### src/rtl/fmul_72bit_pkg.sv
// Shared widths, constants and stage-register layouts for the 72-bit
// floating-point multiplier back end.
package fmul_72bit_pkg;

  localparam int EXP_W   = 11;
  localparam int FRACT_W = 60;
  localparam int PROD_W  = 122;
  localparam int MANT_W  = FRACT_W + 1;
  localparam int EXPI_W  = 13;
  localparam int E0_W    = 14;
  localparam int EXP_MAX = 2047;

  localparam logic [71:0] NAN_CANON = 72'h7FF_800000000000000;

  typedef struct packed {
    logic nan_inv;  // NaN operand, or inf times zero
    logic inf;
    logic zero;
  } op_class_t;

  typedef struct packed {
    logic                   sign;
    logic signed [E0_W-1:0] e0;
    logic [MANT_W-1:0]      mant;
    logic                   g;
    logic                   s;
    op_class_t              cls;
  } stage0_t;

  typedef struct packed {
    logic [71:0] data;
    logic [3:0]  flags;
  } result_t;

  // Exception bits arrive as {zA, zB, maxA, maxB, fzA, fzB}.
  function automatic op_class_t classify(input logic [5:0] x);
    op_class_t c;
    logic inf_a, inf_b, nan_a, nan_b;
    inf_a     = x[3] & x[1];
    inf_b     = x[2] & x[0];
    nan_a     = x[3] & ~x[1];
    nan_b     = x[2] & ~x[0];
    c.nan_inv = nan_a | nan_b | (inf_a & x[4]) | (inf_b & x[5]);
    c.inf     = inf_a | inf_b;
    c.zero    = x[5] | x[4];
    return c;
  endfunction

endpackage

### src/rtl/fmul_72bit_pipe_reg.sv
// One pipeline stage: valid plus payload, frozen while downstream is busy,
// cleared by either reset.
module fmul_72bit_pipe_reg #(
  parameter int W = 1
) (
  input  logic         iCLOCK,
  input  logic         iRESET,
  input  logic         iRESET_SYNC,
  input  logic         iBUSY,
  input  logic         iVALID,
  input  logic [W-1:0] iDATA,
  output logic         oVALID,
  output logic [W-1:0] oDATA
);

  // NOTE: payload is reset along with valid so the outputs read all-zero
  // after reset; non-blocking assignments keep every stage sampling the
  // pre-edge value of its predecessor.
  always_ff @(posedge iCLOCK or posedge iRESET) begin
    if (iRESET) begin
      oVALID <= 1'b0;
      oDATA  <= '0;
    end else if (iRESET_SYNC) begin
      oVALID <= 1'b0;
      oDATA  <= '0;
    end else if (!iBUSY) begin
      oVALID <= iVALID;
      oDATA  <= iDATA;
    end
  end

endmodule

### src/rtl/fmul_72bit_norm.sv
// Normalize, round-to-nearest-even and pack the raw significand product
// into a 72-bit result through a two-stage valid/busy pipeline.
module fmul_72bit_norm
  import fmul_72bit_pkg::*;
#(
  parameter int P_EXP_ADJ = 512
) (
  input  logic              iCLOCK,
  input  logic              iRESET,
  input  logic              iRESET_SYNC,
  input  logic              iDATA_REQ,
  output logic              oDATA_BUSY,
  input  logic              iDATA_SIGN,
  input  logic [EXPI_W-1:0] iDATA_EXP,
  input  logic [PROD_W-1:0] iDATA_FRACT,
  input  logic [5:0]        iDATA_EXCEPT,
  output logic              oDATA_VALID,
  input  logic              iDATA_BUSY,
  output logic [71:0]       oDATA_DATA,
  output logic [3:0]        oDATA_FLAGS
);

  localparam logic signed [E0_W-1:0] EXP_ADJ = E0_W'(P_EXP_ADJ);
  localparam logic signed [E0_W-1:0] E_OVF   = E0_W'(EXP_MAX);
  localparam logic signed [E0_W-1:0] E_ZERO  = '0;

  stage0_t s0_next, s0_q;
  result_t res_next, res_q;
  logic    s0_valid;

  logic                   norm_shift;
  logic signed [E0_W-1:0] exp_ext;
  logic                   inc;
  logic [MANT_W:0]        m1;
  logic signed [E0_W-1:0] e1;

  assign oDATA_BUSY = iDATA_BUSY;
  assign norm_shift = iDATA_FRACT[PROD_W-1];
  assign exp_ext    = {iDATA_EXP[EXPI_W-1], iDATA_EXP};

  // NOTE: every field gets a default first so no path leaves a latch.
  always_comb begin
    s0_next      = '0;
    s0_next.sign = iDATA_SIGN;
    if (norm_shift) begin
      s0_next.mant = iDATA_FRACT[PROD_W-1 -: MANT_W];
      s0_next.g    = iDATA_FRACT[FRACT_W];
      s0_next.s    = |iDATA_FRACT[FRACT_W-1:0];
    end else begin
      s0_next.mant = iDATA_FRACT[PROD_W-2 -: MANT_W];
      s0_next.g    = iDATA_FRACT[FRACT_W-1];
      s0_next.s    = |iDATA_FRACT[FRACT_W-2:0];
    end
    s0_next.e0  = exp_ext - EXP_ADJ + {{(E0_W-1){1'b0}}, norm_shift};
    s0_next.cls = classify(iDATA_EXCEPT);
  end

  fmul_72bit_pipe_reg #(.W($bits(stage0_t))) u_stage0 (
    .iCLOCK      (iCLOCK),
    .iRESET      (iRESET),
    .iRESET_SYNC (iRESET_SYNC),
    .iBUSY       (iDATA_BUSY),
    .iVALID      (iDATA_REQ),
    .iDATA       (s0_next),
    .oVALID      (s0_valid),
    .oDATA       (s0_q)
  );

  // A carry out of the 61-bit significand leaves the low bits zero,
  // which is exactly the renormalized fraction.
  assign inc = s0_q.g & (s0_q.s | s0_q.mant[0]);
  assign m1  = {1'b0, s0_q.mant} + {{MANT_W{1'b0}}, inc};
  assign e1  = s0_q.e0 + {{(E0_W-1){1'b0}}, m1[MANT_W]};

  always_comb begin
    res_next = '0;
    if (s0_q.cls.nan_inv) begin
      res_next.data  = NAN_CANON;
      res_next.flags = 4'b1000;
    end else if (s0_q.cls.inf) begin
      res_next.data = {s0_q.sign, {EXP_W{1'b1}}, {FRACT_W{1'b0}}};
    end else if (s0_q.cls.zero) begin
      res_next.data = {s0_q.sign, 71'h0};
    end else if (e1 >= E_OVF) begin
      res_next.data  = {s0_q.sign, {EXP_W{1'b1}}, {FRACT_W{1'b0}}};
      res_next.flags = 4'b0101;
    end else if (e1 <= E_ZERO) begin
      res_next.data  = {s0_q.sign, 71'h0};
      res_next.flags = 4'b0011;
    end else begin
      res_next.data  = {s0_q.sign, e1[EXP_W-1:0], m1[FRACT_W-1:0]};
      res_next.flags = {3'b000, s0_q.g | s0_q.s};
    end
  end

  fmul_72bit_pipe_reg #(.W($bits(result_t))) u_stage1 (
    .iCLOCK      (iCLOCK),
    .iRESET      (iRESET),
    .iRESET_SYNC (iRESET_SYNC),
    .iBUSY       (iDATA_BUSY),
    .iVALID      (s0_valid),
    .iDATA       (res_next),
    .oVALID      (oDATA_VALID),
    .oDATA       (res_q)
  );

  assign oDATA_DATA  = res_q.data;
  assign oDATA_FLAGS = res_q.flags;

endmodule

### config.mk
export PLATFORM = asap7
export DESIGN_NAME = fmul_72bit_norm
export DESIGN_NICKNAME = d
export VERILOG_FILES = /design/src/rtl/fmul_72bit_pkg.sv /design/src/rtl/fmul_72bit_pipe_reg.sv /design/src/rtl/fmul_72bit_norm.sv
export SDC_FILE = /design/constraint.sdc
export NUM_CORES = 1
export LEC_CHECK = 0
export BUFFER_PORTS_ARGS = -buffer_cell BUFx3_ASAP7_75t_R
export CAP_MARGIN = 15
export CORE_MARGIN = 1
export CORE_UTILIZATION = 40
export CORNER = BC
export CTS_CLUSTER_DIAMETER = 30
export DETAILED_ROUTE_END_ITERATION = 6
export GPL_ROUTABILITY_DRIVEN = 0
export SLEW_MARGIN = 20
export SYNTH_ARGS = -nofsm -noshare
export SYNTH_HDL_FRONTEND = slang
export SYNTH_SLANG_ARGS = --single-unit
### constraint.sdc
# times in ps, capacitances in fF
create_clock -name iCLOCK -period 410 [get_ports iCLOCK]
set_input_delay 41 -clock iCLOCK [delete_from_list [all_inputs] [get_ports iCLOCK]]
set_output_delay 41 -clock iCLOCK [all_outputs]
set_load 1 [all_outputs]
After elaboration in Yosys (flattened, before gate mapping):

Cells that the tools add are included.

* output and inout port bits: 78
* bits in registers: 159
* word-level logic and storage cells: 45
* input port bits: 147

* bitwise gates (word level): 16
* equality and inequality tests: 1
* muxes and demuxes: 16
* reduce and logical (&&, ||, !) cells: 2
* $add $sub $neg: 4
* order comparisons: 2

Operator list (number)
* 76-bit 2-to-1 mux: 3
* 81-bit 2-to-1 mux: 2
* 75-bit 2-to-1 mux: 2
* 71-bit 2-to-1 mux: 2
* 63-bit 2-to-1 mux: 1
* 61-bit by 1-bit adder with 62-bit output: 1
* 60-bit OR reduction: 1
* 59-bit OR reduction: 1
* 14-bit by 1-bit adder with 14-bit output: 2
* 14-bit by 12-bit >= comparator with 1-bit output, second input constant: 1
* 14-bit by 1-bit less-or-equal comparator with 1-bit output, second input constant: 1
* 13-bit by 11-bit subtractor with 14-bit output, second input constant: 1
* 4-bit 2-to-1 mux: 2
* 1-bit AND: 7
* 1-bit OR: 7
* 1-bit 2-to-1 mux: 4
* 2-bit inequality test, second input constant: 1
* 1-bit NOT: 2

Depth between registers and ports, before layout:

Gate-level depths: netlist (run 1).

* depth in word-level cells: 12
* mapped depth: 12
* gate-level depth less buffers: 9

Modules after synthesis:

From an unflattened synthesis (run 1), not the netlist that was laid out.

* cells, all modules: 1365
* area, all modules: 171.023 um^2

Modules (own cells, without submodules)
* fmul_72bit_pipe_reg at u_stage0: area each 59.632 um^2, sequential area each 31.085 um^2, instances 1, cells each 438
* fmul_72bit_pipe_reg at u_stage1: area each 56.468 um^2, sequential area each 29.189 um^2, instances 1, cells each 412
* fmul_72bit_norm: area each 54.923 um^2, sequential area each 0.000 um^2, instances 1, cells each 515

Worst setup path after synthesis (run 1):

OpenSTA, ideal clock, no wires.

* kind: register to register
* from: register u_stage0.oDATA[5]
* to: register u_stage1.oDATA[12]
* path buffers: 1
* cell stages (with the launch flop): 11
* slack: 29.5 ps
* clock period less this slack: 380.5 ps
* library setup time: 14.9 ps
* arrival: 365.6 ps
* required time: 395.1 ps
* cell sequence: DFFASRHQNx1 -> OR5x1 -> OR4x1 -> OR4x1 -> OR3x1 -> OR4x2 -> OA211x2 -> OA222x2 -> AOI211x1 -> BUFx3 -> AO32x1

* cells in the longest elaborated chain, start to end: 12
* elaborated cells between the ends (all ways): 13
* classes of those cells: add/sub (2); order compare (2); mux (7); bitwise (2)

Ends and longest elaborated chain
* from (decl): RTL line fmul_72bit_pipe_reg.sv:13 `output logic [W-1:0] oDATA`
* from (signal assigned): RTL line fmul_72bit_pipe_reg.sv:28 `oDATA <= iDATA;`
* 1-bit OR: RTL line fmul_72bit_norm.sv:71 `assign inc = s0_q.g & (s0_q.s | s0_q.mant[0]);`
* 1-bit AND: RTL line fmul_72bit_norm.sv:71
* 61-bit by 1-bit adder with 62-bit output *: RTL line fmul_72bit_norm.sv:72 `assign m1 = {1'b0, s0_q.mant} + {{MANT_W{1'b0}}, inc};`
* 14-bit by 1-bit adder with 14-bit output: RTL line fmul_72bit_norm.sv:73 `assign e1 = s0_q.e0 + {{(E0_W-1){1'b0}}, m1[MANT_W]};`
* 14-bit by 1-bit less-or-equal comparator with 1-bit output: RTL line fmul_72bit_norm.sv:87 `end else if (e1 <= E_ZERO) begin`
* 75-bit 2-to-1 mux: RTL line fmul_72bit_norm.sv:87
* 75-bit 2-to-1 mux *: RTL line fmul_72bit_norm.sv:84 `end else if (e1 >= E_OVF) begin`
* 71-bit 2-to-1 mux *: RTL line fmul_72bit_norm.sv:82 `end else if (s0_q.cls.zero) begin`
* 71-bit 2-to-1 mux *: RTL line fmul_72bit_norm.sv:80 `end else if (s0_q.cls.inf) begin`
* 76-bit 2-to-1 mux *: RTL line fmul_72bit_norm.sv:77 `if (s0_q.cls.nan_inv) begin`
* 76-bit 2-to-1 mux *: RTL line fmul_72bit_pipe_reg.sv:26 `end else if (!iBUSY) begin`
* 76-bit 2-to-1 mux *: RTL line fmul_72bit_pipe_reg.sv:23 `end else if (iRESET_SYNC) begin`
* to (signal assigned): RTL line fmul_72bit_pipe_reg.sv:28
* to (decl): RTL line fmul_72bit_pipe_reg.sv:13

Mark *: on every way between the ends. The rest lies on a longest branch, timed or not. The select of a mux whose other input is x is not followed.
A chain may end at the register's enable or synchronous reset.

Worst setup path in the final report (run 1):

* from: register u_stage0.oDATA[8]
* to: register u_stage1.oDATA[41]

* cells in the longest elaborated chain, start to end: 10
* elaborated cells between the ends (all ways): 11
* classes of those cells: add/sub (2); order compare (2); mux (7)

Ends and longest elaborated chain (RTL line)
* 61-bit by 1-bit adder with 62-bit output *: fmul_72bit_norm.sv:72
* 14-bit by 1-bit adder with 14-bit output: fmul_72bit_norm.sv:73
* 14-bit by 1-bit less-or-equal comparator with 1-bit output: fmul_72bit_norm.sv:87
* 75-bit 2-to-1 mux: fmul_72bit_norm.sv:87
* 75-bit 2-to-1 mux *: fmul_72bit_norm.sv:84
* 71-bit 2-to-1 mux *: fmul_72bit_norm.sv:82
* 71-bit 2-to-1 mux *: fmul_72bit_norm.sv:80
* 76-bit 2-to-1 mux *: fmul_72bit_norm.sv:77
* 76-bit 2-to-1 mux *: fmul_72bit_pipe_reg.sv:26
* 76-bit 2-to-1 mux *: fmul_72bit_pipe_reg.sv:23

Marked as above.

==> run metrics, run 1 <==
status=finished, final reports clean; asr flop ratio synth=between 90% and 100%; Root Driver=BUFx4; first-pass GRT wire length=5157 um; relative slew slack=a little over two fifths; worst-path cell chain=OR5x1 > OR4x1 > OR4x1 > OR3x2 > OR4x2 > OA211x2 > OA222x2 > AOI211x1 > BUFx3 > AO32x1; synthesized area per cell=~0.15 um2; Total Power=between 1 and 1.5 mW; share of the synthesized area in the top cell type=43.79%; vias in the first global route=roughly 9800; routed len/inst=2.259 um; Clock Sinks=between 150 and 200; post-layout util=between 50% and 60%; f_max=around 2500 MHz; initial core utilization=between 40% and 50%; critical path arrival=~440 ps; max-slew violation count=0; Synth cell types=33; Post-Synthesis Cells=~940; crit path max fanout=23; clock tree from TritonCTS=built; area delta synth->final=25.09%; vias per cell=about 7.2; # setup viols final=0; Yosys reg bits=approximately 160; Setup Skew=slightly above 10 ps; Layout Nets=roughly 1500; Static Leak=roughly 83 nW; DRC viols=0; post-placement cell area=roughly 170 um2; crit-path most repeated cell=OR4x1; Die Ht=around 21 um; Worst path slowest cell=DFFASRHQNx1; most frequent cell after synthesis=DFFASRHQNx1; post-detail-place hpwl=about 2400 um; final hold violations=0; Final Cycle Share=96.64%; Synth top cells by count=DFFASRHQNx1, INVx1, NAND2x1, OA211x2, AOI211x1; overall die area=between 400 and 500 um2; Worst setup EP type=flip-flop; P per Cell Area=~7400 mW/mm2; Via Count=between 10000 and 15000; minimum clock period=396.2 ps; Num CTS Buffers=17; # rows=68; design area=~170 um2; Synth area leader=DFFASRHQNx1; Total Wirelength=around 3300 um; Worst-path clk slew=between 10 and 15 ps; drt first pass iters=4; Worst Hold Class=input pin to flip-flop; post-CTS setup buffers=0; antenna viol nets, final=0; fraction of layout cells with a size suffix above 1=between 30% and 40%; Core Footprint=~340 um2; Synth Flop Type=DFFASRHQNx1; GR Util All Layers=approximately a tenth; number of DRC markers in iteration 0=between 300 and 400; largest net degree at the start of global routing=about 130; Antenna Cells=0; worst slew pin tran=around 180 ps; Critical Path RT=about 460 ps; setup TNS=0 ps; final hold slack=roughly 2.5 ps; Crit Path Category=flip-flop to flip-flop; gr ovfl total=0; post-synthesis sequential area ratio=between 40% and 50%; H-tree levels=4; YS warnings=1; chip width=roughly 21 um; Worst VDD drop=between 2 and 3 mV; Area contributors post-synth=DFFASRHQNx1, AOI211x1, OA211x2, AO32x1, XOR2x2; Syn Std Cell Area=137.7 um2; PortBufs=~220; worst skew pair latency=between 60 and 70 ps; critical path's largest stage delay=a little under 50 ps; Clock Path Buffers=2; top-level I/O count=~230; max_cap viols=0; RSZ-0062 raised after global routing=false; Critical Path Source Type=flip-flop
## stage by stage
stage,std cells,setup slack [ps]
after floorplan,1095,29.54
after global placement,1410,18.69
after detailed placement,1410,16.65
after CTS,1452,9.633
after global routing,1459,3.001
final,1459,13.77
## power by group
group          total (mW)  internal [mW]  leakage (nW)  switching (mW)
combinational       0.296          0.147          62.0           0.149
sequential          0.448          0.414          16.7          0.0343
clock               0.534          0.293          4.54           0.240
## cell type report
cell class              instances  area (um2)
tie cells                     159       6.955
flip-flops and latches        159       60.27
clock buffers                  21       4.082
clock inverters                10       1.108
fillers                      1910       167.9
well taps                     136       3.966
inverters                     155       6.809
multi-input cells             554       65.48
repair buffers                265       23.52
## metal layers
| metal | track usage [%] | vias up | wire length [um] |
|---|---|---|---|
| M2 | 21.12 | 5769 | 1218 |
| M3 | 19.29 | 628 | 1653 |
| M1 | - | 3920 | - |
| M5 | 3.274 | 0 | 159 |
| M7 | 0 | - | 0 |
| M6 | 0 | 0 | 0 |
| M4 | 2.468 | 166 | 265 |
## flip-flops by register name, indices dropped and copies added (netlist names)
signal           flops
u_stage1.oDATA      76
u_stage1.oVALID      1
u_stage0.oDATA      81
u_stage0.oVALID      1
## worst max-delay path: cells and delay by family, from the launching register on
family / cells / cell delay (ps)
buffers and inverters: 1 / 28
flip-flops: 1 / 50
AO/OA/AOI/OAI: 4 / 91
AND/OR/NAND/NOR: 5 / 197
## layout by cell type (no fill, tap or decap), drive strengths merged
master	n
NOR2	12
XOR2	44
DFFASRHQN	159
AO221	10
AND4	1
XNOR2	14
AO32	62
OA31	1
NOR3	1
OR2	12
AO21	19
AOI211	63
BUF	286
AOI21	3
OAI21	23
OAI22	9
OR4	35
TIEHI	159
CKINVDC	1
OA211	69
OA222	1
OR5	11
OR3	36
AND5	2
AND3	18
NAND2	69
AO22	4
AND2	25
AOI22	1
INV	164
OA21	9
## cell families (layout without fill, tap and decap cells)
| group | count (synthesis) | in the layout | share of synthesized area (%) |
|---|---|---|---|
| flops | 159 | 159 | 43.79 |
| buf+inv | 223 | 451 | 8.622 |
| other cells | 1 | 159 | 0.03178 |
| compound gates | 274 | 274 | 25.97 |
| xor+xnor | 58 | 58 | 6.758 |
| simple gates | 222 | 222 | 14.83 |
## path summary, 6_finish.rpt
path                                       to                from  depth (start not counted)  slack (ps)
max in group asynchronous  u_stage1.oDATA[28]              iRESET                          3         308
min                        u_stage0.oDATA[56]         iRESET_SYNC                          3           3
min reg2reg                u_stage1.oDATA[68]  u_stage1.oDATA[68]                          1          40
max reg2reg                u_stage1.oDATA[41]   u_stage0.oDATA[8]                         10          14
min in group asynchronous  u_stage1.oDATA[37]              iRESET                          2           8
max                        u_stage1.oDATA[41]   u_stage0.oDATA[8]                         10          14
## timing repair
action	CTS	global route
hold endpoints to repair	19	5
gates resized for setup	0	1
endpoints found under the setup margin	0	40
hold buffers	11	6
(Power assumes the default switching activity.)
==> run 2, diff against run 1 <==
--- a/config.mk
+++ b/config.mk
@@ -5,12 +5,13 @@
 export SDC_FILE = /design/constraint.sdc
 export NUM_CORES = 1
 export LEC_CHECK = 0
-export BUFFER_PORTS_ARGS = -buffer_cell BUFx3_ASAP7_75t_R
+export BUFFER_PORTS_ARGS = -buffer_cell BUFx2_ASAP7_75t_R
 export CAP_MARGIN = 15
 export CORE_MARGIN = 1
 export CORE_UTILIZATION = 40
 export CORNER = BC
 export CTS_CLUSTER_DIAMETER = 30
+export CTS_CLUSTER_SIZE = 16
 export DETAILED_ROUTE_END_ITERATION = 6
 export GPL_ROUTABILITY_DRIVEN = 0
 export SLEW_MARGIN = 20
==> run 2 against run 1 <==
Net effect:
- flip-flop and latch count is the same
- die area stayed put
- cell area fell by 2.1%
==> run metrics, run 2 (synthesis gave the netlist of run 1 again) <==
Combinational Power Share=21.7% (was 23.2%); wl on M2=1219 um (was 1218 um); Core Footprint=340.1 um2 (unchanged); top-level I/O count=225 (unchanged); M3 WL=1657 um (was 1653 um); Int Power=0.8483 mW (was 0.8535 mW); number of DRC markers in iteration 0=288 (was 376); minimum clock period=397.6 ps (was 396.2 ps); worst slew pin tran=198.0 ps (was 184.2 ps); max FFs per register=81 (unchanged); relative slew slack=38.12% (was 42.44%); worst skew pair latency=64 ps (was 68 ps); Clock Sinks=159 (unchanged); critical path's largest stage delay=49 ps (was 50 ps); clock tree from TritonCTS=built (unchanged); final hold violations=0 (unchanged); Register Area=60.27 um2 (unchanged); FF-to-FF End=u_stage1.oDATA[30] (was u_stage1.oDATA[41]); initial core utilization=40.48% (unchanged); status=finished, final reports clean (unchanged); first-pass GRT wire length=5055 um (was 5157 um); # rows=68 (unchanged); fraction of layout cells with a size suffix above 1=35.61% (was 35.83%); overall die area=422.3 um2 (unchanged); vias per cell=7.227 (was 7.185); antenna viol nets, final=0 (unchanged); design area=168.6 um2 (was 172.2 um2); sw power=0.4247 mW (was 0.4237 mW); setup slack, reg-to-reg=12 ps (was 14 ps); worst setup path endpoint=u_stage1.oDATA[30] (was u_stage1.oDATA[41]); Static Leak=77.55 nW (was 83.26 nW); Final Cycle Share=96.98% (was 96.64%); Via Count=10501 (was 10483); f_max=2515 MHz (was 2524 MHz); RSZ-0062 raised after global routing=false (unchanged); H-tree levels=4 (unchanged); top flop regs=u_stage0.oDATA: 81 flops, u_stage1.oDATA: 76 flops (unchanged); Antenna Cells=0 (unchanged); Clock Power Share=43.1% (was 41.8%); Critical Path Source Type=flip-flop (unchanged); Die Ht=20.55 um (unchanged); Worst path slowest cell=DFFASRHQNx1 (unchanged); critical path arrival=445 ps (was 442 ps); post-placement cell area=162.1 um2 (was 165.4 um2); Worst-path clk slew=13 ps (was 14 ps); Worst VDD drop=3.319 mV (was 2.873 mV); worst-path cell chain=OR5x1 > OR4x1 > OR4x2 > OR4x1 > OR3x2 > OR3x1 > AND2x2 > AOI211x1 > BUFx3 > AO32x1 (was OR5x1 > OR4x1 > OR4x1 > OR3x2 > OR4x2 > OA211x2 > OA222x2 > AOI211x1 > BUFx3 > AO32x1); # setup viols final=0 (unchanged); P per Cell Area=7550 mW/mm2 (was 7418 mW/mm2); GR Util All Layers=9.294% (was 9.439%); PortBufs=224 (unchanged); Setup Skew=5.323 ps (was 10.30 ps); final hold slack=2.777 ps (was 2.529 ps); Layout Nets=1451 (was 1458); most common cell after layout, fill and taps aside=BUFx2 (was BUFx3); Biggest register=u_stage0.oDATA (unchanged); chip width=20.55 um (unchanged); Root Driver=BUFx4 (unchanged); max_cap viols=0 (unchanged); max-slew violation count=0 (unchanged); Clock Path Buffers=2 (unchanged); vias in the first global route=9616 (was 9818); post-CTS setup buffers=0 (unchanged); drt first pass iters=4 (unchanged); Worst setup EP type=flip-flop (unchanged); gr ovfl total=0 (unchanged); Critical Path RT=458 ps (was 456 ps); DRC viols=0 (unchanged); largest net degree at the start of global routing=122 (was 126); area of the multi-input gates=65.49 um2 (was 65.48 um2); Total Wirelength=3294 um (was 3296 um); most frequent cells in the layout=BUFx2, DFFASRHQNx1, TIEHIx1 (was BUFx3, DFFASRHQNx1, TIEHIx1); Crit Path Category=flip-flop to flip-flop (unchanged); crit-path most repeated cell=OR4x1 (unchanged); post-layout util=49.58% (was 50.63%); M4 wire length=265 um (unchanged); Filler cells=1816 (was 1910); crit path max fanout=28 (was 23); post-detail-place hpwl=2400 um (was 2440 um); R2R cell count=10 (unchanged); Flop pwr share=35.2% (was 35.1%); Worst Hold Class=input pin to flip-flop (unchanged); Num CTS Buffers=17 (unchanged); setup TNS=0 ps (unchanged); switch share=33.36% (was 33.17%); routed len/inst=2.267 um (was 2.259 um); Critical Path Source=u_stage0.oDATA[8] (unchanged); FF-to-FF Start=u_stage0.oDATA[8] (unchanged); area delta synth->final=22.50% (was 25.09%)
run 2: cell types whose count changed in the layout (fill, tap and decap cells not counted), sizes merged:
cell  change
BUF       -6
run 2: per-layer routing:
| metal | vias up | part of all wire, % | global-route usage [%] |
|---|---|---|---|
| M7 | - | 0 | 0 |
| M6 | 0 | 0 | 0 |
| M5 | 0 | 4.6 | 3.312 |
| M4 | 167 | 8.0 | 2.486 |
| M3 | 609 | 50 | 18.95 |
| M2 | 5818 | 37 | 20.70 |
| M1 | 3907 | - | - |
run 2: worst max-delay path: cells and delay by family, from the launching register on:
kind | cells | cell delay [ps]
AND/OR/NAND/NOR | 7 | 243
flip-flops | 1 | 49
AO/OA/AOI/OAI | 2 | 46
buffers and inverters | 1 | 30
run 2: metrics by stage:
step / setup slack (ps) / power [mW] / cells
finish: 12.37 / 1.273 / 1453
global route: 2.618 / 1.313 / 1453
CTS: 10.87 / 1.276 / 1450
detailed placement: 15.21 / 0.7305 / 1410
global placement: 19.06 / 0.7295 / 1410
floorplan: 29.54 / 0.6550 / 1095
run 2: power by group through the flow:
stage          registers [mW]  clock network (mW)  logic (mW)
2_1_floorplan           0.455                   0       0.200
3_3_place_gp            0.457                   0       0.273
3_5_place_dp            0.457                   0       0.273
4_1_cts                 0.449               0.552       0.276
5_1_grt                 0.450               0.572       0.291
6_report                0.448               0.548       0.276
run 2: area by class of cell:
class                   instances  area share, %
clock buffers                  22          2.551
clock inverters                10         0.6485
inverters                     155          4.038
multi-input cells             554          38.84
flip-flops and latches        159          35.75
well taps                     136          2.352
tie cells                     159          4.125
repair buffers                258          11.70
run 2: how the worst min path moves through the flow:
stage                            start            endpoint  slack (ps)  cells after the start
CTS                      iDATA_EXP[11]  u_stage0.oDATA[77]         0.4                      3
global placement    u_stage1.oDATA[68]  u_stage1.oDATA[68]          40                      1
detailed placement  u_stage1.oDATA[68]  u_stage1.oDATA[68]          40                      1
global route           iDATA_EXCEPT[2]   u_stage0.oDATA[1]         0.6                      3
floorplan           u_stage1.oDATA[68]  u_stage1.oDATA[68]          37                      1
finish                      iDATA_SIGN  u_stage0.oDATA[80]           3                      3
run 2: repair_timing:
action                     4_1_cts  5_1_grt
gates resized for setup          0        3
hold buffers                     8        2
setup endpoints to repair        0       26
hold endpoints to repair         8        2
